Note: the PDK is modified. The flow below ran on IHP SG13G2 with a modified .lib file, in which the cells' delays, pin capacitances and power were randomly rescaled. The results are therefore not those of the original IHP SG13G2. The other PDK files (.lef, .gds, wire RC) are unchanged.

<file path="src/rtl/arbitro_rr_2x1_pkg.sv">
// Shared constants and state encoding for the 2:1 round-robin lane arbiter.
package arbitro_rr_2x1_pkg;

  localparam int unsigned DATA_W_DEF     = 8;
  localparam int unsigned FIFO_DEPTH_DEF = 4;
  localparam int unsigned MAX_BURST_DEF  = 2;

  typedef enum logic [1:0] {
    IDLE   = 2'd0,
    SERVE0 = 2'd1,
    SERVE1 = 2'd2
  } arb_state_e;

  function automatic arb_state_e serve_state(input logic src);
    serve_state = src ? SERVE1 : SERVE0;
  endfunction

endpackage

</file>
<file path="src/rtl/arbitro_rr_2x1_if.sv">
// Requester/downstream signal bundle of the arbiter; slave is the arbiter side.
interface arbitro_rr_2x1_if
  import arbitro_rr_2x1_pkg::*;
#(
  parameter int unsigned DATA_W = DATA_W_DEF
);

  logic [DATA_W-1:0] data_in0;
  logic              valid_in0;
  logic              ready_out0;
  logic [DATA_W-1:0] data_in1;
  logic              valid_in1;
  logic              ready_out1;
  logic              pause;
  logic [DATA_W-1:0] data_out;
  logic              valid_out;
  logic              sel_out;

  modport slave (
    input  data_in0, valid_in0, data_in1, valid_in1, pause,
    output ready_out0, ready_out1, data_out, valid_out, sel_out
  );

  modport master (
    output data_in0, valid_in0, data_in1, valid_in1, pause,
    input  ready_out0, ready_out1, data_out, valid_out, sel_out
  );

endinterface

</file>
<file path="src/rtl/arbitro_rr_2x1_fifo_sync.sv">
// Small synchronous FIFO with combinational head word; a full FIFO never
// accepts a push, even when it is popped in the same cycle.
module fifo_sync
  import arbitro_rr_2x1_pkg::*;
#(
  parameter int unsigned DATA_W = DATA_W_DEF,
  parameter int unsigned DEPTH  = FIFO_DEPTH_DEF
) (
  input  logic              clk,
  input  logic              reset,
  input  logic              push,
  input  logic              pop,
  input  logic [DATA_W-1:0] din,
  output logic [DATA_W-1:0] dout,
  output logic              full,
  output logic              empty
);

  localparam int unsigned PTR_W = $clog2(DEPTH);
  localparam int unsigned CNT_W = PTR_W + 1;

  logic [DATA_W-1:0] mem_q [DEPTH];
  logic [DATA_W-1:0] mem_d [DEPTH];
  logic [PTR_W-1:0]  wr_ptr_q, wr_ptr_d;
  logic [PTR_W-1:0]  rd_ptr_q, rd_ptr_d;
  logic [CNT_W-1:0]  cnt_q, cnt_d;
  logic              do_push;
  logic              do_pop;

  assign full    = (cnt_q == CNT_W'(DEPTH));
  assign empty   = (cnt_q == CNT_W'(0));
  assign dout    = mem_q[rd_ptr_q];
  assign do_push = push & ~full;
  assign do_pop  = pop & ~empty;

  // Next storage, pointers (wrap by power-of-two width) and occupancy.
  always_comb begin
    mem_d    = mem_q;
    wr_ptr_d = wr_ptr_q;
    rd_ptr_d = rd_ptr_q;
    cnt_d    = cnt_q;
    if (do_push) begin
      mem_d[wr_ptr_q] = din;
      wr_ptr_d        = wr_ptr_q + PTR_W'(1);
    end else begin
      wr_ptr_d = wr_ptr_q;
    end
    if (do_pop) begin
      rd_ptr_d = rd_ptr_q + PTR_W'(1);
    end else begin
      rd_ptr_d = rd_ptr_q;
    end
    case ({do_push, do_pop})
      2'b10:   cnt_d = cnt_q + CNT_W'(1);
      2'b01:   cnt_d = cnt_q - CNT_W'(1);
      default: cnt_d = cnt_q;
    endcase
  end

  // FIFO state registers.
  always_ff @(posedge clk or posedge reset) begin
    if (reset) begin
      for (int i = 0; i < int'(DEPTH); i++) begin
        mem_q[i] <= DATA_W'(0);
      end
      wr_ptr_q <= PTR_W'(0);
      rd_ptr_q <= PTR_W'(0);
      cnt_q    <= CNT_W'(0);
    end else begin
      mem_q    <= mem_d;
      wr_ptr_q <= wr_ptr_d;
      rd_ptr_q <= rd_ptr_d;
      cnt_q    <= cnt_d;
    end
  end

endmodule

</file>
<file path="src/rtl/arbitro_rr_2x1.sv">
// Work-conserving round-robin arbiter draining two input FIFOs onto one
// registered lane, with bounded bursts and downstream pause.
module arbitro_rr_2x1
  import arbitro_rr_2x1_pkg::*;
#(
  parameter int unsigned DATA_W     = DATA_W_DEF,
  parameter int unsigned FIFO_DEPTH = FIFO_DEPTH_DEF,
  parameter int unsigned MAX_BURST  = MAX_BURST_DEF
) (
  input  logic              clk,
  input  logic              reset,
  arbitro_rr_2x1_if.slave   bus
);

  localparam int unsigned          BURST_W   = $clog2(MAX_BURST + 1);
  localparam logic [BURST_W-1:0]   BURST_MAX = BURST_W'(MAX_BURST);
  localparam logic [BURST_W-1:0]   BURST_ONE = BURST_W'(1);

  arb_state_e        state_q, state_d;
  logic [BURST_W-1:0] burst_q, burst_d;
  logic              last_q, last_d;
  logic [DATA_W-1:0] data_q, data_d;
  logic              valid_q, valid_d;
  logic              sel_q, sel_d;

  logic [DATA_W-1:0] dout0, dout1;
  logic              full0, full1, empty0, empty1;
  logic              do_pop, src;
  logic              own, own_empty, oth_empty;

  assign bus.ready_out0 = ~full0 & ~reset;
  assign bus.ready_out1 = ~full1 & ~reset;

  fifo_sync #(.DATA_W(DATA_W), .DEPTH(FIFO_DEPTH)) u_fifo0 (
    .clk   (clk),
    .reset (reset),
    .push  (bus.valid_in0 & bus.ready_out0),
    .pop   (do_pop & ~src),
    .din   (bus.data_in0),
    .dout  (dout0),
    .full  (full0),
    .empty (empty0)
  );

  fifo_sync #(.DATA_W(DATA_W), .DEPTH(FIFO_DEPTH)) u_fifo1 (
    .clk   (clk),
    .reset (reset),
    .push  (bus.valid_in1 & bus.ready_out1),
    .pop   (do_pop & src),
    .din   (bus.data_in1),
    .dout  (dout1),
    .full  (full1),
    .empty (empty1)
  );

  assign own       = (state_q == SERVE1);
  assign own_empty = own ? empty1 : empty0;
  assign oth_empty = own ? empty0 : empty1;

  // Arbitration decision and next output word; pause freezes all sequencing.
  always_comb begin
    state_d = state_q;
    burst_d = burst_q;
    last_d  = last_q;
    sel_d   = sel_q;
    data_d  = DATA_W'(0);
    valid_d = 1'b0;
    do_pop  = 1'b0;
    src     = 1'b0;
    if (!bus.pause) begin
      case (state_q)
        IDLE: begin
          if (!empty0 && !empty1) begin
            do_pop = 1'b1;
            src    = ~last_q;
          end else if (!empty0) begin
            do_pop = 1'b1;
            src    = 1'b0;
          end else if (!empty1) begin
            do_pop = 1'b1;
            src    = 1'b1;
          end else begin
            do_pop = 1'b0;
          end
          if (do_pop) begin
            state_d = serve_state(src);
            burst_d = BURST_ONE;
          end else begin
            state_d = IDLE;
          end
        end
        SERVE0, SERVE1: begin
          // Stay while under budget, or past it when the other side is idle.
          if (!own_empty && ((burst_q < BURST_MAX) || oth_empty)) begin
            do_pop  = 1'b1;
            src     = own;
            burst_d = (burst_q == BURST_MAX) ? BURST_MAX : burst_q + BURST_ONE;
          end else if (!oth_empty) begin
            do_pop  = 1'b1;
            src     = ~own;
            state_d = serve_state(~own);
            burst_d = BURST_ONE;
          end else begin
            state_d = IDLE;
            burst_d = BURST_W'(0);
          end
        end
        default: begin
          state_d = IDLE;
          burst_d = BURST_W'(0);
        end
      endcase
      if (do_pop) begin
        last_d  = src;
        sel_d   = src;
        valid_d = 1'b1;
        data_d  = src ? dout1 : dout0;
      end else begin
        valid_d = 1'b0;
      end
    end else begin
      valid_d = 1'b0;
    end
  end

  // Arbiter state and registered output lane.
  always_ff @(posedge clk or posedge reset) begin
    if (reset) begin
      state_q <= IDLE;
      burst_q <= BURST_W'(0);
      last_q  <= 1'b1;
      data_q  <= DATA_W'(0);
      valid_q <= 1'b0;
      sel_q   <= 1'b0;
    end else begin
      state_q <= state_d;
      burst_q <= burst_d;
      last_q  <= last_d;
      data_q  <= data_d;
      valid_q <= valid_d;
      sel_q   <= sel_d;
    end
  end

  assign bus.data_out  = data_q;
  assign bus.valid_out = valid_q;
  assign bus.sel_out   = sel_q;

endmodule
</file>
<file path="src/flat_wrapper.sv">
// flat-port wrapper written by rule: the top's interface ports become plain ports
module arbitro_rr_2x1_flat import arbitro_rr_2x1_pkg::*;
#(
  parameter int unsigned DATA_W     = DATA_W_DEF,
  parameter int unsigned FIFO_DEPTH = FIFO_DEPTH_DEF,
  parameter int unsigned MAX_BURST  = MAX_BURST_DEF
)
  (clk, reset, bus_data_in0, bus_valid_in0, bus_data_in1, bus_valid_in1, bus_pause, bus_ready_out0, bus_ready_out1, bus_data_out, bus_valid_out, bus_sel_out);
  arbitro_rr_2x1_if #(.DATA_W(DATA_W)) bus_i ();
  input  logic clk;
  input  logic reset;
  input wire logic [$bits(bus_i.data_in0)-1:0] bus_data_in0;
  input wire logic [$bits(bus_i.valid_in0)-1:0] bus_valid_in0;
  input wire logic [$bits(bus_i.data_in1)-1:0] bus_data_in1;
  input wire logic [$bits(bus_i.valid_in1)-1:0] bus_valid_in1;
  input wire logic [$bits(bus_i.pause)-1:0] bus_pause;
  output wire logic [$bits(bus_i.ready_out0)-1:0] bus_ready_out0;
  output wire logic [$bits(bus_i.ready_out1)-1:0] bus_ready_out1;
  output wire logic [$bits(bus_i.data_out)-1:0] bus_data_out;
  output wire logic [$bits(bus_i.valid_out)-1:0] bus_valid_out;
  output wire logic [$bits(bus_i.sel_out)-1:0] bus_sel_out;
  assign bus_i.data_in0 = bus_data_in0;
  assign bus_i.valid_in0 = bus_valid_in0;
  assign bus_i.data_in1 = bus_data_in1;
  assign bus_i.valid_in1 = bus_valid_in1;
  assign bus_i.pause = bus_pause;
  assign bus_ready_out0 = bus_i.ready_out0;
  assign bus_ready_out1 = bus_i.ready_out1;
  assign bus_data_out = bus_i.data_out;
  assign bus_valid_out = bus_i.valid_out;
  assign bus_sel_out = bus_i.sel_out;
  arbitro_rr_2x1 #(.DATA_W(DATA_W), .FIFO_DEPTH(FIFO_DEPTH), .MAX_BURST(MAX_BURST)) u_core (.clk(clk), .reset(reset), .bus(bus_i));
endmodule
</file>
<file path="config.mk">
export PLATFORM = ihp-sg13g2
export DESIGN_NAME = arbitro_rr_2x1_flat
export DESIGN_NICKNAME = d
export VERILOG_FILES = /design/src/rtl/arbitro_rr_2x1_pkg.sv /design/src/rtl/arbitro_rr_2x1_if.sv /design/src/rtl/arbitro_rr_2x1_fifo_sync.sv /design/src/rtl/arbitro_rr_2x1.sv /design/src/flat_wrapper.sv
export SDC_FILE = /design/constraint.sdc
export NUM_CORES = 1
export LEC_CHECK = 0
export CAP_MARGIN = 20
export CELL_PAD_IN_SITES_DETAIL_PLACEMENT = 0
export CELL_PAD_IN_SITES_GLOBAL_PLACEMENT = 2
export CORE_ASPECT_RATIO = 2
export CORE_MARGIN = 20
export CORE_UTILIZATION = 51
export CTS_BUF_LIST = sg13g2_buf_4 sg13g2_buf_8
export CTS_CLUSTER_DIAMETER = 100
export DETAILED_ROUTE_END_ITERATION = 7
export DONT_BUFFER_PORTS = 1
export GPL_ROUTABILITY_DRIVEN = 1
export LIB_FILES = /design/modified/sg13g2_stdcell_typ_1p20V_25C.lib
export PLACE_DENSITY_LB_ADDON = 0.1
export SYNTH_ARGS = -nofsm -noshare
export SYNTH_HDL_FRONTEND = slang
export SYNTH_SLANG_ARGS = --single-unit
</file>
<file path="constraint.sdc">
create_clock -name clk -period 3.5 [get_ports clk]
set_input_delay 0.525 -clock clk [delete_from_list [all_inputs] [get_ports clk]]
set_output_delay 0.525 -clock clk [all_outputs]
set_load 0.005 [all_outputs]
</file>
<file path="ihp-sg13g2_excerpts/config.mk">
# From ihp-sg13g2/config.mk (excerpt)
# A value set with ?= is a default, which the design's own settings replace.
export DONT_USE_CELLS += \
sg13g2_lgcp_1 \
sg13g2_sighold \
sg13g2_slgcp_1 \
sg13g2_dfrbp_2
export MIN_ROUTING_LAYER    ?= Metal2
export MAX_ROUTING_LAYER    ?= Metal5
</file>
<file path="ihp-sg13g2_excerpts/tech.lef">
# From ihp-sg13g2/lef/sg13g2_tech.lef (excerpt)
LAYER Metal1
  TYPE ROUTING ;
  DIRECTION HORIZONTAL ;
  PITCH 0.42 ;
  WIDTH 0.16 ;
END Metal1
LAYER Metal2
  TYPE ROUTING ;
  DIRECTION VERTICAL ;
  PITCH 0.48 ;
  WIDTH 0.20 ;
END Metal2
LAYER Metal3
  TYPE ROUTING ;
  DIRECTION HORIZONTAL ;
  PITCH 0.42 ;
  WIDTH 0.20 ;
END Metal3
LAYER Metal4
  TYPE ROUTING ;
  DIRECTION VERTICAL ;
  PITCH 0.48 ;
  WIDTH 0.20 ;
END Metal4
LAYER Metal5
  TYPE ROUTING ;
  DIRECTION HORIZONTAL ;
  PITCH 0.42 ;
  WIDTH 0.20 ;
END Metal5
# From ihp-sg13g2/lef/sg13g2_stdcell.lef (excerpt)
SITE CoreSite
  CLASS CORE ;
  SIZE 0.48 BY 3.78 ;
END CoreSite
</file>
<file path="ihp-sg13g2_excerpts/setRC.tcl">
# From ihp-sg13g2/setRC.tcl (excerpt)
# kohm/um and pF/um, for estimates until the routed wires are extracted.
set_layer_rc -layer Metal2 -resistance 2.53519E-03 -capacitance 1.69121E-04
set_layer_rc -layer Metal3 -resistance 1.54329E-03 -capacitance 1.82832E-04
set_layer_rc -layer Metal4 -resistance 6.31424E-04 -capacitance 1.66454E-04
set_layer_rc -layer Metal5 -resistance 6.84051E-04 -capacitance 8.57431E-05
set_wire_rc -signal -resistance 2.07259E-03 -capacitance 1.73072E-04
set_wire_rc -clock -resistance 2.48603E-03 -capacitance 1.44812E-04
</file>
<file path="ihp-sg13g2_excerpts/modified/cells.lib">
/* Modified .lib (not the original IHP SG13G2 values) */
/* Excerpt of the modified library that the flow read. It holds, for a selection of cell families,
   the type with the most total area after synthesis (run 1). Some cells of the worst setup path
   after layout (run 1) are included. Delay tables are given for some arcs of that path, cut to the
   rows and columns near its slews and loads. Where several tables fit an arc's edges, the slowest
   sets its delay; tables that set no delay on this path are left out. Further tables are examples,
   with their first few index points only. Other cells, attributes and tables are omitted. */
/* /design/modified/sg13g2_stdcell_typ_1p20V_25C.lib (modified) */
library (sg13g2_stdcell_typ_1p20V_25C) {
  delay_model : table_lookup;
  capacitive_load_unit (1,pf);
  leakage_power_unit : "1pW";
  time_unit : "1ns";
  voltage_unit : "1V";
  input_threshold_pct_fall : 50;
  input_threshold_pct_rise : 50;
  nom_voltage : 1.2;
  output_threshold_pct_fall : 50;
  output_threshold_pct_rise : 50;
  slew_lower_threshold_pct_fall : 20;
  slew_lower_threshold_pct_rise : 20;
  slew_upper_threshold_pct_fall : 80;
  slew_upper_threshold_pct_rise : 80;
  power_lut_template (POWER_7x7ds1) {
    variable_1 : input_transition_time;
    variable_2 : total_output_net_capacitance;
  }
  lu_table_template (TIMING_DELAY_7x7ds1) {
    variable_1 : input_net_transition;
    variable_2 : total_output_net_capacitance;
  }
  power_lut_template (passive_POWER_7x1ds1) {
    variable_1 : input_transition_time;
  }
  cell (sg13g2_a21oi_2) {
    area : 14.5152;
    pin (Y) {
      direction : "output";
      function : "!((A1*A2)+B1)";
      timing () {
        related_pin : "B1";
        timing_sense : negative_unate;
        timing_type : combinational;
        when : "(A1 * !A2)";
        cell_rise (TIMING_DELAY_7x7ds1) {
          index_1 ("0.0186, 0.0966");
          index_2 ("0.001, 0.0468");
          values ( \
            "0.0365813, 0.16125", \
            "0.0601094, 0.193315" \
          );
        }
      }
    }
    pin (A1) {
      direction : "input";
      capacitance : 0.00703378;
    }
    pin (A2) {
      direction : "input";
      capacitance : 0.00735714;
    }
    pin (B1) {
      direction : "input";
      capacitance : 0.00682453;
    }
  }
  cell (sg13g2_a22oi_1) {
    area : 10.8486;
    cell_leakage_power : 99.9828;
    pin (Y) {
      direction : "output";
      function : "!((A1*A2)+(B1*B2))";
    }
    pin (A1) {
      direction : "input";
      capacitance : 0.00375537;
    }
    pin (A2) {
      direction : "input";
      capacitance : 0.00374578;
    }
    pin (B1) {
      direction : "input";
      capacitance : 0.00367582;
    }
    pin (B2) {
      direction : "input";
      capacitance : 0.00364862;
    }
  }
  cell (sg13g2_and3_1) {
    area : 12.7008;
    cell_leakage_power : 124.663;
    pin (X) {
      direction : "output";
      function : "(A*B*C)";
      timing () {
        related_pin : "A";
        timing_sense : positive_unate;
        timing_type : combinational;
        cell_rise (TIMING_DELAY_7x7ds1) {
          index_1 ("0.0186, 0.0966, 0.174");
          index_2 ("0.001, 0.0234");
          values ( \
            "0.0719203, 0.132406", \
            "0.09736, 0.158254", \
            "0.115879, 0.178002" \
          );
        }
      }
    }
    pin (A) {
      direction : "input";
      capacitance : 0.00273858;
    }
    pin (B) {
      direction : "input";
      capacitance : 0.00271556;
    }
    pin (C) {
      direction : "input";
      capacitance : 0.00272428;
    }
  }
  cell (sg13g2_buf_1) {
    area : 7.2576;
    pin (X) {
      direction : "output";
      function : "A";
      timing () {
        related_pin : "A";
        timing_sense : positive_unate;
        timing_type : combinational;
        cell_rise (TIMING_DELAY_7x7ds1) {
          index_1 ("0.0186, 0.0966, 0.174");
          index_2 ("0.039, 0.0648, 0.108");
          values ( \
            "0.181136, 0.263134, 0.400105", \
            "0.219877, 0.301747, 0.438927", \
            "0.244351, 0.326358, 0.463355" \
          );
        }
      }
    }
    pin (A) {
      direction : "input";
      capacitance : 0.002535;
    }
  }
  cell (sg13g2_buf_8) {
    area : 23.5872;
    cell_leakage_power : 484.883;
    pin (X) {
      direction : "output";
      function : "A";
      internal_power () {
        related_pin : "A";
        rise_power (POWER_7x7ds1) {
          index_1 ("0.0186, 0.0966");
          index_2 ("0.001, 0.1872, 0.312");
          values ( \
            "0.0520375, 0.0579889, 0.05829", \
            "0.0510124, 0.0551306, 0.0565545" \
          );
        }
      }
    }
    pin (A) {
      direction : "input";
      capacitance : 0.00959367;
    }
  }
  cell (sg13g2_dfrbpq_1) {
    area : 48.9888;
    cell_leakage_power : 556.462;
    pin (Q) {
      direction : "output";
      function : "IQ";
      timing () {
        related_pin : "CLK";
        timing_sense : non_unate;
        timing_type : rising_edge;
        cell_rise (TIMING_DELAY_7x7ds1) {
          index_1 ("0.0186, 0.0966, 0.174");
          index_2 ("0.001, 0.0234");
          values ( \
            "0.10004, 0.141796", \
            "0.124085, 0.166209", \
            "0.140513, 0.18256" \
          );
        }
      }
    }
    pin (CLK) {
      direction : "input";
      capacitance : 0.00290816;
      internal_power () {
        rise_power (passive_POWER_7x1ds1) {
          index_1 ("0.0186, 0.0966");
          values ( \
            "0.0129248, 0.0124728" \
          );
        }
      }
    }
    pin (D) {
      direction : "input";
      capacitance : 0.0014906;
    }
    pin (RESET_B) {
      direction : "input";
      capacitance : 0.00534099;
    }
    ff (IQ,IQN) {
      clear : "RESET_B'";
      clocked_on : "CLK";
      next_state : "D";
    }
  }
  cell (sg13g2_inv_1) {
    area : 5.4432;
    cell_leakage_power : 50.4026;
    pin (Y) {
      direction : "output";
      function : "!(A)";
      timing () {
        related_pin : "A";
        timing_sense : negative_unate;
        timing_type : combinational;
        cell_rise (TIMING_DELAY_7x7ds1) {
          index_1 ("0.0186, 0.0966");
          index_2 ("0.001, 0.0234, 0.039");
          values ( \
            "0.0137783, 0.0568809, 0.0858518", \
            "0.0266884, 0.0853439, 0.115469" \
          );
        }
      }
    }
    pin (A) {
      direction : "input";
      capacitance : 0.00358431;
    }
  }
  cell (sg13g2_mux2_1) {
    area : 18.144;
    cell_leakage_power : 293.143;
    pin (X) {
      direction : "output";
      function : "(!S*A0)+(S*A1)";
      timing () {
        related_pin : "S";
        timing_sense : positive_unate;
        timing_type : combinational;
        when : "(!A0 * A1)";
        cell_fall (TIMING_DELAY_7x7ds1) {
          index_1 ("0.174, 0.3294, 0.6408, 1.263");
          index_2 ("0.001, 0.0234");
          values ( \
            "0.173543, 0.246384", \
            "0.209975, 0.286467", \
            "0.261676, 0.345221", \
            "0.330207, 0.425968" \
          );
        }
      }
      internal_power () {
        related_pin : "S";
        rise_power (POWER_7x7ds1) {
          index_1 ("0.0186, 0.0966, 0.174");
          index_2 ("0.001, 0.0234");
          values ( \
            "0.00962138, 0.0100248", \
            "0.00952456, 0.00990753", \
            "0.00949148, 0.00979941" \
          );
        }
      }
    }
    pin (A0) {
      direction : "input";
      capacitance : 0.00297519;
    }
    pin (A1) {
      direction : "input";
      capacitance : 0.00308653;
    }
    pin (S) {
      direction : "input";
      capacitance : 0.00540383;
    }
  }
  cell (sg13g2_nand2_1) {
    area : 7.2576;
    cell_leakage_power : 89.3702;
    pin (Y) {
      direction : "output";
      function : "!(A*B)";
    }
    pin (A) {
      direction : "input";
      capacitance : 0.00372285;
    }
    pin (B) {
      direction : "input";
      capacitance : 0.00384177;
    }
  }
  cell (sg13g2_nand2b_1) {
    area : 9.072;
    pin (Y) {
      direction : "output";
      function : "!(!A_N*B)";
      timing () {
        related_pin : "A_N";
        timing_sense : positive_unate;
        timing_type : combinational;
        cell_fall (TIMING_DELAY_7x7ds1) {
          index_1 ("0.0186, 0.0966, 0.174");
          index_2 ("0.001, 0.0234");
          values ( \
            "0.0720478, 0.182489", \
            "0.109087, 0.22021", \
            "0.132066, 0.243531" \
          );
        }
      }
    }
    pin (A_N) {
      direction : "input";
      capacitance : 0.00289241;
    }
    pin (B) {
      direction : "input";
      capacitance : 0.00390273;
    }
  }
  cell (sg13g2_nor2_1) {
    area : 7.2576;
    cell_leakage_power : 82.0943;
    pin (Y) {
      direction : "output";
      function : "!(A+B)";
      timing () {
        related_pin : "A";
        timing_sense : negative_unate;
        timing_type : combinational;
        cell_rise (TIMING_DELAY_7x7ds1) {
          index_1 ("0.0186, 0.0966, 0.174");
          index_2 ("0.001, 0.0234, 0.039");
          values ( \
            "0.0364947, 0.150438, 0.228546", \
            "0.0570812, 0.177515, 0.255885", \
            "0.0682672, 0.201141, 0.280511" \
          );
        }
      }
    }
    pin (A) {
      direction : "input";
      capacitance : 0.00450021;
    }
    pin (B) {
      direction : "input";
      capacitance : 0.00432021;
    }
  }
  cell (sg13g2_o21ai_1) {
    area : 9.072;
    cell_leakage_power : 89.9144;
    pin (Y) {
      direction : "output";
      function : "!((A1+A2)*B1)";
      timing () {
        related_pin : "A1";
        timing_sense : negative_unate;
        timing_type : combinational;
        cell_rise (TIMING_DELAY_7x7ds1) {
          index_1 ("0.0186, 0.0966");
          index_2 ("0.001, 0.0234");
          values ( \
            "0.062831, 0.210209", \
            "0.0896274, 0.24067" \
          );
        }
      }
    }
    pin (A1) {
      direction : "input";
      capacitance : 0.00380985;
    }
    pin (A2) {
      direction : "input";
      capacitance : 0.00377488;
    }
    pin (B1) {
      direction : "input";
      capacitance : 0.00362688;
    }
  }
  cell (sg13g2_or3_2) {
    area : 14.5152;
    cell_leakage_power : 168.681;
    pin (X) {
      direction : "output";
      function : "(A+B+C)";
      timing () {
        related_pin : "A";
        timing_sense : positive_unate;
        timing_type : combinational;
        cell_rise (TIMING_DELAY_7x7ds1) {
          index_1 ("0.0186, 0.0966");
          index_2 ("0.001, 0.0468, 0.078");
          values ( \
            "0.0767028, 0.15257, 0.197815", \
            "0.121792, 0.198387, 0.243501" \
          );
        }
      }
    }
    pin (A) {
      direction : "input";
      capacitance : 0.00274083;
    }
    pin (B) {
      direction : "input";
      capacitance : 0.00267283;
    }
    pin (C) {
      direction : "input";
      capacitance : 0.00254051;
    }
  }
  cell (sg13g2_xnor2_1) {
    area : 14.5152;
    cell_leakage_power : 185.029;
    pin (Y) {
      direction : "output";
      function : "!(A^B)";
      timing () {
        related_pin : "A";
        timing_sense : non_unate;
        timing_type : combinational;
        cell_rise (TIMING_DELAY_7x7ds1) {
          index_1 ("0.0186, 0.0966, 0.174");
          index_2 ("0.001, 0.0234, 0.039");
          values ( \
            "0.0598357, 0.205057, 0.303982", \
            "0.0901316, 0.240441, 0.339767", \
            "0.108952, 0.271004, 0.371187" \
          );
        }
      }
    }
    pin (A) {
      direction : "input";
      capacitance : 0.00640884;
    }
    pin (B) {
      direction : "input";
      capacitance : 0.00580067;
    }
  }
}
</file>
(results with the modified .lib)
# Yosys cells after proc, flatten, opt, wreduce, memory -nomap -nowiden
# Index checks and enable logic that the tools add are counted.
[classes] n_reduce_logical=17 n_eq_ne=11 bitwise=23 n_mux=51 addsub=9 order_cmp=7
[op_table] operator="8-bit 2-to-1 mux" count=9
[op_table] operator="32-bit bitwise mux" count=2
[op_table] operator="8-bit binary-select mux with 2-bit select" count=2
[op_table] operator="8-bit demux with 2-bit select" count=2
[op_table] operator="1-bit 2-to-1 mux" count=22
[op_table] operator="2-bit 2-to-1 mux" count=8
[op_table] operator="3-bit >= comparator (second input constant)" count=4
[op_table] operator="2-bit NOT with 3-bit output" count=4
[op_table] operator="3-bit one-hot mux with 2 select lines" count=2
[op_table] operator="2-bit by 1-bit adder with 2-bit output (second input constant)" count=5
[op_table] operator="1-bit AND" count=10
[op_table] operator="1-bit NOT" count=9
[op_table] operator="2-bit == test (second input constant)" count=4
[op_table] operator="2-bit one-hot mux with 2 select lines" count=2
[op_table] operator="3-bit by 1-bit adder with 3-bit output (second input constant)" count=2
[op_table] operator="2-bit by 1-bit == test with 1-bit output (second input constant)" count=3
[op_table] operator="3-bit == test (second input constant)" count=2
[op_table] operator="3-bit logical NOT" count=2
[op_table] operator="3-bit by 1-bit less-than comparator with 1-bit output (second input constant)" count=2
[op_table] operator="2-bit AND reduction" count=3
[op_table] operator="3-bit by 1-bit subtractor with 3-bit output (second input constant)" count=2
[op_table] operator="1-bit logical AND" count=4
[op_table] operator="1-bit one-hot mux with 2 select lines" count=2
[op_table] operator="2-bit nonzero test" count=2
[op_table] operator="7 further kinds" count=9
[totals] ff_bits=93 word_cells=138

# Logic depth before layout (Yosys ltp)
# Gate-level depths: netlist (run 1).
[depth] ltp_word=14 mapped_depth=8 mapped_depth_nobuf=5

# Modules after synthesis
# A second synthesis (run 1) with hierarchy kept.
[hier_totals] cells_unflattened=368 area_unflattened_um2=8573.0
[by_module_without_submodules] mod="fifo_sync" area_per_inst_um2=3362.1 instances=2 cells_per_inst=127
[by_module_without_submodules] mod="arbitro_rr_2x1" area_per_inst_um2=1848.8 instances=1 cells_per_inst=114

# Worst setup path after synthesis (run 1)
# No wires, ideal clock.
[synth_timing] path_kind="input -> register" startpoint="input port reset" endpoint="register u_core.u_fifo1.mem_q[16] (netlist bit)" t_arrival_ns=1.279 cell_stages=6 setup_time_ns=0.076 path_slack_ns=2.145 path_buffers=1 path_cell_list="nand2b_1 a21oi_2 nand2_1 or2_1 buf_4 mux2_1"
[synth_via] elab_chain_cells=4
[synth_lines] element="start, declared" line="flat_wrapper.sv:11" source="input logic reset;"
[synth_lines] element="1-bit NOT" line="arbitro_rr_2x1.sv:32" source="assign bus.ready_out1 = ~full1 & ~reset;"
[synth_lines] element="1-bit AND" line="arbitro_rr_2x1.sv:32"
[synth_lines] element="1-bit AND" line="arbitro_rr_2x1.sv:48" source=".push (bus.valid_in1 & bus.ready_out1),"
[synth_lines] element="1-bit AND" line="arbitro_rr_2x1_fifo_sync.sv:33" source="assign do_push = push & ~full;"
[synth_lines] element="end signal, assigned" line="arbitro_rr_2x1_fifo_sync.sv:70" source="mem_q <= mem_d;"
[synth_lines] element="end, declared" line="arbitro_rr_2x1_fifo_sync.sv:22" source="logic [DATA_W-1:0] mem_q [DEPTH];"
# Every way passes these cells.
# A chain may end at the register's enable or synchronous reset.

# Worst setup path after layout (run 1)
[layout_timing] startpoint="input port reset" endpoint="register u_core.u_fifo1.mem_q[1] (netlist bit)"
# Same word-level chain as after synthesis.

# Cells and area after synthesis (run 1), for the excerpt's cell types
[synth_cell_usage] cell_type="dfrbpq_1" count=93 area_um2=4556.0
[synth_cell_usage] cell_type="mux2_1" count=66 area_um2=1197.5
[synth_cell_usage] cell_type="buf_8" count=7 area_um2=165.1
[synth_cell_usage] cell_type="xnor2_1" count=10 area_um2=145.2
[synth_cell_usage] cell_type="a22oi_1" count=11 area_um2=119.3
[synth_cell_usage] cell_type="nand2_1" count=12 area_um2=87.1
[synth_cell_usage] cell_type="inv_1" count=15 area_um2=81.6
[synth_cell_usage] cell_type="nor2_1" count=11 area_um2=79.8
[synth_cell_usage] cell_type="o21ai_1" count=8 area_um2=72.6
[synth_cell_usage] cell_type="nand2b_1" count=6 area_um2=54.4
[synth_cell_usage] cell_type="a21oi_2" count=3 area_um2=43.5
[synth_cell_usage] cell_type="and3_1" count=3 area_um2=38.1
[synth_cell_usage] cell_type="buf_1" count=5 area_um2=36.3
[synth_cell_usage] cell_type="or3_2" count=2 area_um2=29.0
[synth_cell_usage] cell_type="other types (19)" count=74 area_um2=1257.4
[synth_cell_usage] cell_type="all cells" count=326 area_um2=7963.0

# Cell delays on the worst setup path of the routed design (run 1)
# With extracted wires. A load is pins plus wire; the timer also models wire resistance, so a delay can differ from the table's value at that load.
[layout_launch] path_kind="input -> register" input_arrival_ns=0.5250
[layout_arcs] cell_type="nand2b_1" arc="A_N to Y" edges="fall to fall" wire_delay_in_ns=0.0007 in_slew_ns=0.0015 load_pF=0.0073 cell_delay_ns=0.0951
[layout_arcs] cell_type="a21oi_2" arc="B1 to Y" edges="fall to rise" wire_delay_in_ns=0.0001 in_slew_ns=0.0628 load_pF=0.0115 cell_delay_ns=0.0796
[layout_arcs] cell_type="buf_1" arc="A to X" edges="rise to rise" wire_delay_in_ns=0.0002 in_slew_ns=0.0699 load_pF=0.0430 cell_delay_ns=0.2190
[layout_arcs] cell_type="nand3_1" arc="C to Y" edges="rise to fall" wire_delay_in_ns=0.0005 in_slew_ns=0.2052 load_pF=0.0616 cell_delay_ns=0.5638
[layout_arcs] cell_type="mux2_1" arc="S to X" edges="fall to fall" wire_delay_in_ns=0.0013 in_slew_ns=0.5952 load_pF=0.0021 cell_delay_ns=0.2580
[layout_path_end] t_arrival_ns=1.7434 required_ns=3.7011 path_slack_ns=1.9577

(results with the modified .lib)
==> results of run 1 <==
-- flip-flops by register name, summed over array words and instances (netlist names) --
name / cells
u_core.u_fifo0.mem_q: 32
u_core.u_fifo1.mem_q: 32
u_core.bus.data_out: 8
u_core.u_fifo0.cnt_q: 3
u_core.u_fifo1.cnt_q: 3
u_core.burst_q: 2
u_core.state_q: 2
u_core.u_fifo0.rd_ptr_q: 2
u_core.u_fifo0.wr_ptr_q: 2
u_core.u_fifo1.rd_ptr_q: 2
u_core.u_fifo1.wr_ptr_q: 2
u_core.bus.sel_out: 1
u_core.bus.valid_out: 1
u_core.last_q: 1
-- cell families (layout without fill, tap and decap cells) --
logic type                Yosys count  count (layout)
muxes                              83              83
buffers and inverters              35              60
AOI/OAI and AO/OA                  36              36
DFF                                93              93
xor gates and xnor gates           14              14
and+or+nand+nor                    65              65
-- worst max-delay path by stage --
| stage | start | slack (ns) | endpoint |
|---|---|---|---|
| floorplan | reset | 1.78 | u_core.burst_q[0]$_DFFE_PP0P_ |
| global placement | reset | 1.68 | u_core.u_fifo1.mem_q[3]$_DFFE_PP0P_ |
| detailed placement | reset | 1.66 | u_core.u_fifo1.mem_q[6]$_DFFE_PP0P_ |
| CTS | reset | 1.96 | u_core.u_fifo1.mem_q[0]$_DFFE_PP0P_ |
| global route | reset | 1.89 | u_core.u_fifo1.mem_q[3]$_DFFE_PP0P_ |
| finish | reset | 1.96 | u_core.u_fifo1.mem_q[1]$_DFFE_PP0P_ |
-- routing by layer --
metal	GRT usage	vias to the layer above	routed length [µm]
Metal5	0	-	0
Metal4	0	0	99
Metal3	0.0933	15	5000
Metal2	0.179	1193	7500
Metal1	-	1297	-
-- per-stage QoR --
step	util	std cells	cell area (µm²)	setup slack [ns]
3_5_place_dp	0.514	331	7850	1.66
6_report	0.541	351	8270	1.96
2_1_floorplan	-	326	7960	1.78
3_3_place_gp	0.514	331	7850	1.68
4_1_cts	0.541	351	8270	1.96
5_1_grt	0.541	351	8270	1.89
-- critical path: cells and delay by family --
family                 cells  cell delay (ns)
AO/OA/AOI/OAI              1             0.08
multiplexers               1             0.26
AND/OR/NAND/NOR            2             0.66
buffers and inverters      1             0.22
-- final cells by class --
class,count,area [µm²],share of cell area
Timing Repair Buffer,25,181,0.0219
Clock buffer,17,401,0.0485
Sequential cell,93,4560,0.551
Clock inverter,3,16.3,0.00198
Inverter,15,81.6,0.00988
Multi-Input combinational cell,198,3030,0.367
-- power by group through the flow --
stage,registers (mW),clock network [mW],logic [mW]
final,2.77,0.770,1.19
after global routing,2.82,0.828,1.29
after CTS,2.78,0.783,1.21
after detailed placement,2.80,0,1.20
after global placement,2.79,0,1.19
after floorplan,2.68,0,1.17
-- cell usage in the layout (no fill, tap or decap), drive strengths merged --
cell,count
a21o,4
a21oi,12
a221oi,1
a22oi,11
and2,1
and3,3
buf,42
dfrbpq,93
inv,18
mux2,67
mux4,16
nand2,12
nand2b,6
nand3,4
nand3b,4
nor2,12
nor2b,4
nor3,9
o21ai,8
or2,5
or3,4
or4,1
xnor2,10
xor2,4
==> reports/results.tsv, run 1 <==
stage	metric	value	unit
setup_path	slowest CP cell	nand3_1	
synth	Compound-Gate Fraction of Synth Area	0.0480	
synth	Synth cell types	33	
setup_path	Critical R2R Capture	u_core.u_fifo1.mem_q[1]$_DFFE_PP0P_	
clock_network	CTS root buf	buf_8	
pwr	clock share of power	0.163	
finish	# diodes	0	
clock_network	Num CTS Buffers	17	
placed_design	gpl congestion	0.474	
timing	Final Setup Violations	0	
job	MaxCap Viol Count	0	
floorplan	Die Span Y	217	µm
min_path	worst hold start	u_core.u_fifo0.rd_ptr_q[1]$_DFFE_PP0P_	
setup_path	crit path launch type	input port	
pwr	final total power	4.74	mW
clock_network	CTS resizes	0	
clock_network	Worst-path clk slew	0.04	ns
synth	most frequent cells after synthesis	93 x dfrbpq_1, 66 x mux2_1, 16 x mux4_1	
finish	# fillers	802	
min_path	Worst Hold Depth	1	
min_path	Hold Path Class	reg -> reg	
timing	number of max-slew violations in the final report	0	
setup_path	Cell Chain, Critical Path	nand2b_1 -> a21oi_2 -> buf_1 -> nand3_1 -> mux2_1	
floorplan	Ports	33	
timing	Slew @ Worst Pin	0.711	ns
floorplan	die area	27800	µm²
floorplan	row cnt	46	
finish	area delta synth->final	3.81	%
floorplan	num tapcells	0	
clock_network	# Post-CTS Setup Buffers	0	
setup_path	R2R cell count	5	
grt	GRT overflow	0	
clock_network	clock tree sinks	93	
route	antenna viol nets, final	0	
synth	synth top area cells	dfrbpq_1 57%, mux2_1 15%, mux4_1 7.7%, buf_8 2.1%, xnor2_1 1.8%	
setup_path	top fanout value on the critical path	8	
route	final wirelength	12600	µm
synth	post-synth net total	347	
synth	Avg Cell Area, Syn	24.4	µm²
synth	Mapped Cells	326	
clock_network	hold buffers post-CTS	0	
timing	RSZ-0062 raised after global routing	no	
synth	Seq cells post-synth	93	
grt	GRT Util Overall	0.0660	
timing	Max Fclk	648	MHz
placed_design	PortBufs	0	
clock_network	Clk Latency, worst-skew pair	0.28	ns
pwr	part of the power in registers	0.586	
synth	top cell type's share of synthesized area	0.572	
clock_network	CTS tree	done	
synth	commonest register cell after synthesis	dfrbpq_1	
timing	Fin. Hold Viols	0	
pwr	Net Sw Frac	0.209	
clock_network	CTS HTree Levels	4	
timing	worst hold margin	0.228	ns
timing	max-fanout violation count	1	
route	Routed WL per cell	35.9	µm
outcome	outcome	finished, violations left	
grt	vias in the first global route	2751	
route	first drt pass iteration count	4	
synth	sequential area share after synthesis	0.572	
pwr	power density over the cells	573	nW/µm²
setup_path	CP Data Required Time	3.70	ns
finish	fraction of layout cells with a size suffix above 1	0.0798	
floorplan	Starting Density	0.521	
route	DRC Markers	0	
synth	Synthesis Warnings	1	
min_path	Worst Hold Path EP	u_core.u_fifo0.rd_ptr_q[1]$_DFFE_PP0P_	
placed_design	DP HPWL	9360	µm
grt	largest net degree at the start of global routing	17	
pwr	Pleak	472	nW
timing	fin crit period	1.54	ns
route	vias per cell	7.14	
synth	largest family of logic cells by synthesized area	multiplexers	
clock_network	Clock Path Buffers	2	
floorplan	core footprint	15300	µm²
setup_path	Worst R2R Setup Slack	2.02	ns
setup_path	CP Capture Type	register	
pwr	Max IR drop VDD	5.38	mV
setup_path	CP peak stage delay	0.56	ns
grt	antenna violations before repair	0	
setup_path	worst setup path class	in -> reg	
timing	Slew HR	0.717	
setup_path	RR Startpoint	u_core.u_fifo1.cnt_q[0]$_DFFE_PP0P_	
synth	post-synthesis xor/xnor area fraction	0.0255	
synth	most common cell in the netlist	dfrbpq_1	
pwr	net switching power figure	991	µW
setup_path	Critical Path AT	1.74	ns
route	via count	2505	
synth	mux cell area share after synthesis	0.229	
outcome	violations in the final reports	fanout limit	
pwr	Comb pwr share	0.252	
floorplan	Die Span X	128	µm
grt	global-route wire length before repair	19600	µm
synth	simple-gate share of the synthesized area	0.0775	
synth	Mapped Area	7960	µm²
synth	Yosys top cell by area	dfrbpq_1	
timing	Final Skew	0.00352	ns
finish	nets	371	
timing	final worst path period share	0.441	
timing	setup TNS	0	ns
pwr	P_int	3.74	mW
route	DRT iter0 DRCs	112	
Power figures use the tool's default switching activity.
==> inputs of run 2 (changes only) <==
--- a/config.mk
+++ b/config.mk
@@ -10,7 +10,7 @@
 export CELL_PAD_IN_SITES_GLOBAL_PLACEMENT = 2
 export CORE_ASPECT_RATIO = 2
 export CORE_MARGIN = 20
-export CORE_UTILIZATION = 51
+export CORE_UTILIZATION = 43
 export CTS_BUF_LIST = sg13g2_buf_4 sg13g2_buf_8
 export CTS_CLUSTER_DIAMETER = 100
 export DETAILED_ROUTE_END_ITERATION = 7
==> constraint.sdc (replaced) <==
create_clock -name clk -period 1.4 [get_ports clk]
set_input_delay 0.21 -clock clk [delete_from_list [all_inputs] [get_ports clk]]
set_output_delay 0.21 -clock clk [all_outputs]
set_load 0.005 [all_outputs]
(results with the modified .lib)
==> run 2 against run 1 <==
  * The run still ends with fanout limit unresolved
  * Worst setup slack lost 1.8 ns
  * Combinational power grew to 2.6 times the previous value
  * Hold slack worse by 0.18 ns
  * Routed wire length up 9.2%
  * Sequential share of layout area is 0.96 points lower
  * Final area grew 1.8%
  * Die area up 14%
  * Sequential power grew to 2.5 times the previous value
  * Global-route usage down 0.26 points
  * Core utilization shrank 7.8 points
  * Highest routed layer unchanged
==> reports/results.tsv, run 2 (same netlist as run 1, synthesis figures left out) <==
stage	metric	value	unit
floorplan	die area	31700	µm²
finish	nets	388	
clock_network	Num CTS Buffers	17	
grt	GRT Util Overall	0.0633	
floorplan	Die Span X	136	µm
timing	RSZ-0062 raised after global routing	no	
finish	most frequent cells in the layout	93 x dfrbpq_1, 66 x mux2_1, 33 x buf_1, 17 x inv_1, 17 x buf_8	
route	antenna viol nets, final	0	
clock_network	CTS HTree Levels	4	
route	DRC Markers	0	
floorplan	num tapcells	0	
grt	antenna violations before repair	0	
grt	global-route wire length before repair	20900	µm
clock_network	Clock Path Buffers	2	
setup_path	Critical Path AT	1.41	ns
placed_design	DP HPWL	10100	µm
floorplan	Die Span Y	232	µm
route	final wirelength	13800	µm
setup_path	CP Capture Type	register	
clock_network	Worst-path clk slew	0.04	ns
timing	max-fanout violation count	1	
clock_network	CTS resizes	0	
setup_path	R2R cell count	5	
timing	Max Fclk	825	MHz
placed_design	pre-CTS setup slack	0.188	ns
finish	fraction of layout cells with a size suffix above 1	0.103	
setup_path	RR Startpoint	u_core.u_fifo0.cnt_q[0]$_DFFE_PP0P_	
setup_path	crit path launch type	register	
setup_path	worst setup path class	reg -> reg	
job	MaxCap Viol Count	0	
timing	worst hold margin	0.0450	ns
finish	Core Util, Final	0.464	
floorplan	row cnt	50	
route	vias per cell	7.08	
floorplan	Ports	33	
min_path	Hold Path Class	in -> async	
timing	worst setup margin	0.188	ns
finish	most common cell after layout, fill and taps aside	dfrbpq_1	
timing	fin crit period	1.21	ns
placed_design	gpl congestion	0.483	
outcome	outcome	finished, violations left	
timing	final worst path period share	0.865	
clock_network	CTS root buf	buf_8	
setup_path	top fanout value on the critical path	8	
setup_path	critical path startpoint	u_core.u_fifo0.cnt_q[0]$_DFFE_PP0P_	
route	first drt pass iteration count	4	
finish	# diodes	0	
route	Routed WL per cell	37.4	µm
clock_network	hold buffers post-CTS	0	
setup_path	Worst R2R Setup Slack	0.19	ns
finish	area delta synth->final	5.65	%
pwr	power density over the cells	1430	nW/µm²
floorplan	Starting Density	0.439	
outcome	violations in the final reports	fanout limit	
pwr	final total power	12.0	mW
timing	Slew @ Worst Pin	0.312	ns
timing	setup TNS	0	ns
setup_path	CP Data Required Time	1.60	ns
clock_network	# Post-CTS Setup Buffers	0	
grt	vias in the first global route	2810	
timing	number of max-slew violations in the final report	0	
setup_path	Critical R2R Capture	u_core.u_fifo0.mem_q[18]$_DFFE_PP0P_	
clock_network	CTS tree	done	
route	via count	2604	
timing	Final Skew	0.00575	ns
clock_network	clock tree sinks	93	
timing	Slew HR	0.875	
timing	Fin. Hold Viols	0	
floorplan	core footprint	18100	µm²
timing	Final Setup Violations	0	
pwr	Max IR drop VDD	15.2	mV
grt	GRT overflow	0	
grt	largest net degree at the start of global routing	17	
placed_design	PortBufs	0	
pwr	Pleak	634	nW
clock_network	Clk Latency, worst-skew pair	0.28	ns
route	DRT iter0 DRCs	127	
==> run 2: worst max-delay path: stages (launching register included) <==
cell	delay, ns
dfrbpq_1	0.16
nor2_1	0.16
a21oi_2	0.17
nand2_1	0.11
or2_1	0.29
mux2_1	0.24
==> run 2: final cells by class <==
class / instances / area (µm²)
Multi-Input combinational cell: 198 / 3030
Sequential cell: 93 / 4560
Clock inverter: 3 / 16.3
Inverter: 15 / 83.5
Clock buffer: 17 / 401
Timing Repair Buffer: 42 / 327
Fill cell: 1032 / 9730
==> run 2: how the worst max path moves through the flow <==
stage,to,slack [ns],cells past startpoint
2_1_floorplan,u_core.u_fifo0.cnt_q[1]$_DFFE_PP0P_,0.32,7
3_3_place_gp,u_core.u_fifo0.mem_q[22]$_DFFE_PP0P_,0.20,5
3_5_place_dp,u_core.u_fifo0.mem_q[20]$_DFFE_PP0P_,0.19,5
4_1_cts,u_core.u_fifo0.mem_q[21]$_DFFE_PP0P_,0.18,5
5_1_grt,u_core.u_fifo0.mem_q[21]$_DFFE_PP0P_,0.09,5
6_report,u_core.u_fifo0.mem_q[18]$_DFFE_PP0P_,0.19,5
==> run 2: per-layer routing <==
layer / wire length, µm / GRT usage / part of all wire
Metal2: 7860 / 0.165 / 0.57
Metal4: 296 / 0.00360 / 0.022
Metal3: 5600 / 0.0918 / 0.41
Metal5: 0 / 0 / 0
==> run 2: where the power goes <==
group / switching [mW] / internal (mW)
Clock: 0.677 / 1.26
Combinational: 1.20 / 1.89
Sequential: 0.682 / 6.28
==> run 2: through the flow <==
| step | cell area [µm²] | cells |
|---|---|---|
| 2_1_floorplan | 7970 | 326 |
| 5_1_grt | 8410 | 368 |
| 6_report | 8410 | 368 |
| 4_1_cts | 8410 | 368 |
| 3_5_place_dp | 8000 | 348 |
| 3_3_place_gp | 8000 | 348 |
==> inputs of run 3 (changes only) <==
--- a/config.mk
+++ b/config.mk
@@ -5,12 +5,14 @@
 export SDC_FILE = /design/constraint.sdc
 export NUM_CORES = 1
 export LEC_CHECK = 0
+export ABC_AREA = 1
+export ABC_CLOCK_PERIOD_IN_PS = 1400
 export CAP_MARGIN = 20
 export CELL_PAD_IN_SITES_DETAIL_PLACEMENT = 0
 export CELL_PAD_IN_SITES_GLOBAL_PLACEMENT = 2
 export CORE_ASPECT_RATIO = 2
 export CORE_MARGIN = 20
-export CORE_UTILIZATION = 43
+export CORE_UTILIZATION = 40
 export CTS_BUF_LIST = sg13g2_buf_4 sg13g2_buf_8
 export CTS_CLUSTER_DIAMETER = 100
 export DETAILED_ROUTE_END_ITERATION = 7
(results with the modified .lib)
==> run 3 against run 2 <==
  * The flow still finishes with violations (fanout limit)
  * Synthesized cell count is 28% higher
  * Global-route usage is 0.18 points lower
  * Sequential share of layout area is 0.62 points lower
  * Final cell count is 28% higher
  * Hold slack better by 0.0030 ns
  * Non-clock buffer count is 2 higher
  * Sequential power is 2% lower
  * Worst setup slack worse by 0.080 ns
  * Register-to-register slack worse by 0.08 ns
  * Core utilization is 1.5 points lower
  * Clock power hardly changed
  * Largest cell class unchanged
  * Highest routed layer unchanged
==> reports/results.tsv, run 3 <==
stage	metric	value	unit
outcome	outcome	finished, violations left	
outcome	violations in the final reports	fanout limit	
grt	gr busiest metal	Metal2	
floorplan	core footprint	19000	µm²
pwr	power density over the cells	1410	nW/µm²
pwr	net switching power figure	2.84	mW
synth	post-synth net total	438	
finish	# fillers	1142	
synth	most common cell in the netlist	dfrbpq_1	
finish	register area	4560	µm²
route	vias per cell	6.37	
setup_path	RR Startpoint	u_core.u_fifo0.cnt_q[0]$_DFFE_PP0P_	
clock_network	Clk Latency, worst-skew pair	0.28	ns
clock_network	Worst-path clk slew	0.04	ns
finish	Core Util, Final	0.449	
floorplan	Starting Density	0.410	
setup_path	WP buf/inv	3	
grt	Metal4 Use GR	0	
setup_path	top fanout value on the critical path	6	
timing	number of max-slew violations in the final report	0	
grt	GR Util Metal2	0.175	
setup_path	CP Capture Type	register	
timing	Final Skew	0.00599	ns
setup_path	Critical R2R Capture	u_core.u_fifo0.cnt_q[1]$_DFFE_PP0P_	
timing	setup TNS	0	ns
pwr	Max IR drop VDD	7.77	mV
route	final wirelength	14000	µm
timing	Slew HR	0.835	
timing	worst hold margin	0.0480	ns
route	WL Metal2	8450	µm
timing	worst setup margin	0.108	ns
clock_network	CTS tree	done	
synth	sequential area share after synthesis	0.586	
floorplan	die area	32900	µm²
synth	Synth cell types	26	
grt	global-route wire length before repair	21900	µm
finish	Finished Cell Area	8510	µm²
pwr	Pleak	661	nW
floorplan	Die Span Y	237	µm
finish	most common cell after layout, fill and taps aside	dfrbpq_1	
synth	mux cell area share after synthesis	0.0747	
setup_path	Cell Chain, Critical Path	nor2_2 -> inv_2 -> nor2_2 -> nor2_1 -> nor2_1 -> nor3_2 -> nor2b_2 -> nor2b_2 -> nor2b_2 -> inv_1 -> nor2_1 -> nor2_1 -> and2_1 -> nor2_1 -> inv_1	
floorplan	Ports	33	
clock_network	Clock Path Buffers	2	
synth	Yosys top cell by area	dfrbpq_1	
pwr	Net Sw Frac	0.236	
route	Routed WL per cell	29.7	µm
grt	largest net degree at the start of global routing	17	
setup_path	slowest CP cell	dfrbpq_1	
route	antenna viol nets, final	0	
synth	Mapped Area	7770	µm²
setup_path	Crit path max-delay family	simple AND/OR/NAND/NOR gates	
placed_design	DP HPWL	10700	µm
pwr	P_int	9.20	mW
setup_path	CP peak stage delay	0.14	ns
timing	RSZ-0062 raised after global routing	no	
grt	grt Metal3 use	0.0842	
timing	Max Fclk	774	MHz
placed_design	gpl congestion	0.481	
synth	Mapped Cells	417	
clock_network	CTS root buf	buf_8	
synth	Seq cells post-synth	93	
setup_path	Worst R2R Setup Slack	0.11	ns
clock_network	Num CTS Buffers	17	
placed_design	dpl cell area	8020	µm²
floorplan	num tapcells	0	
placed_design	pre-CTS setup slack	0.0147	ns
grt	GRT overflow	0	
timing	max-fanout violation count	1	
route	DRT iter0 DRCs	172	
finish	nets	490	
synth	simple-gate share of the synthesized area	0.134	
finish	area of the multi-input gates	2850	µm²
setup_path	R2R cell count	15	
route	Metal4 WL	84	µm
pwr	Comb pwr share	0.272	
job	MaxCap Viol Count	0	
route	DR WL Metal3	5430	µm
finish	fraction of layout cells with a size suffix above 1	0.134	
setup_path	CP Data Required Time	1.60	ns
grt	vias in the first global route	3164	
timing	final worst path period share	0.923	
setup_path	crit path launch type	register	
synth	post-synthesis xor/xnor area fraction	0.0149	
grt	antenna violations before repair	0	
placed_design	PortBufs	0	
pwr	clock share of power	0.161	
synth	commonest register cell after synthesis	dfrbpq_1	
grt	GRT Util Overall	0.0616	
synth	top cell type's share of synthesized area	0.586	
setup_path	worst setup path class	reg -> reg	
synth	most frequent cells after synthesis	93 x dfrbpq_1, 76 x nor2_1, 43 x inv_1	
clock_network	CTS HTree Levels	4	
synth	largest family of logic cells by synthesized area	compound AO/OA/AOI/OAI gates	
floorplan	Die Span X	139	µm
floorplan	row cnt	51	
setup_path	CP dominant cell by count	nor2_1	
route	via count	2994	
finish	most frequent cells in the layout	92 x dfrbpq_1, 76 x nor2_1, 45 x inv_1	
route	DRC Markers	0	
synth	Compound-Gate Fraction of Synth Area	0.143	
timing	Slew @ Worst Pin	0.413	ns
route	first drt pass iteration count	4	
timing	Fin. Hold Viols	0	
synth	Synthesis Warnings	1	
finish	# diodes	0	
synth	synth top area cells	dfrbpq_1 59%, mux2_1 7.5%, nor2_1 7.1%, a22oi_1 4.5%, a21o_1 4.4%	
setup_path	Critical Path AT	1.50	ns
timing	fin crit period	1.29	ns
min_path	Hold Path Class	in -> async	
pwr	part of the power in registers	0.567	
clock_network	clock tree sinks	93	
finish	area delta synth->final	9.55	%
timing	Final Setup Violations	0	
synth	Avg Cell Area, Syn	18.6	µm²
## run 3: cells by family after synthesis
family,count (synthesis)
multiplexers,32
AND/OR/NAND/NOR,123
buffers and inverters,56
XOR/XNOR,8
AO/OA/AOI/OAI,105
flip-flops,93
## run 3: worst max path at each step
stage / startpoint / endpoint / cells after the start
final: u_core.u_fifo0.cnt_q[0]$_DFFE_PP0P_ / u_core.u_fifo0.cnt_q[1]$_DFFE_PP0P_ / 15
after global routing: u_core.u_fifo0.cnt_q[0]$_DFFE_PP0P_ / u_core.u_fifo1.cnt_q[2]$_DFFE_PP0P_ / 14
after CTS: u_core.state_q[1]$_DFFE_PP0P_ / u_core.u_fifo0.cnt_q[2]$_DFFE_PP0P_ / 12
after detailed placement: u_core.state_q[1]$_DFFE_PP0P_ / u_core.u_fifo1.cnt_q[2]$_DFFE_PP0P_ / 12
after global placement: u_core.state_q[1]$_DFFE_PP0P_ / u_core.u_fifo1.cnt_q[2]$_DFFE_PP0P_ / 12
after floorplan: u_core.state_q[1]$_DFFE_PP0P_ / u_core.u_fifo1.cnt_q[2]$_DFFE_PP0P_ / 12
## run 3: area by class of cell
class	count	area share
flip-flops and latches	93	0.535
clock inverters	3	0.00192
repair buffers	44	0.0511
clock buffers	17	0.0471
multi-input cells	268	0.335
inverters	45	0.0294
## run 3: what timing repair did
action	4_1_cts	5_1_grt
pin swaps	1	1
hold buffers	1	1
gates resized for setup	0	3
setup endpoints to repair	1	11
setup buffers	1	2
endpoints found under the hold margin	1	1
## run 3: per-layer routing
| layer | vias to the layer above | share of wire |
|---|---|---|
| Metal1 | 1597 | - |
| Metal2 | 1376 | 0.61 |
| Metal3 | 21 | 0.39 |
| Metal4 | 0 | 0.0060 |
| Metal5 | - | 0 |
## run 3: power groups by stage
| stage | Sequential, mW | Clock, mW | Combinational, mW |
|---|---|---|---|
| 4_1_cts | 6.84 | 1.98 | 3.26 |
| 5_1_grt | 6.93 | 2.08 | 3.60 |
| 6_report | 6.83 | 1.94 | 3.28 |
| 2_1_floorplan | 6.66 | 0 | 2.64 |
| 3_3_place_gp | 6.87 | 0 | 3.17 |
| 3_5_place_dp | 6.89 | 0 | 3.19 |
## run 3: per-stage QoR
step / total power, mW / std cells
2_1_floorplan: 9.30 / 417
3_3_place_gp: 10.0 / 445
3_5_place_dp: 10.1 / 445
4_1_cts: 12.1 / 467
5_1_grt: 12.6 / 470
6_report: 12.0 / 470
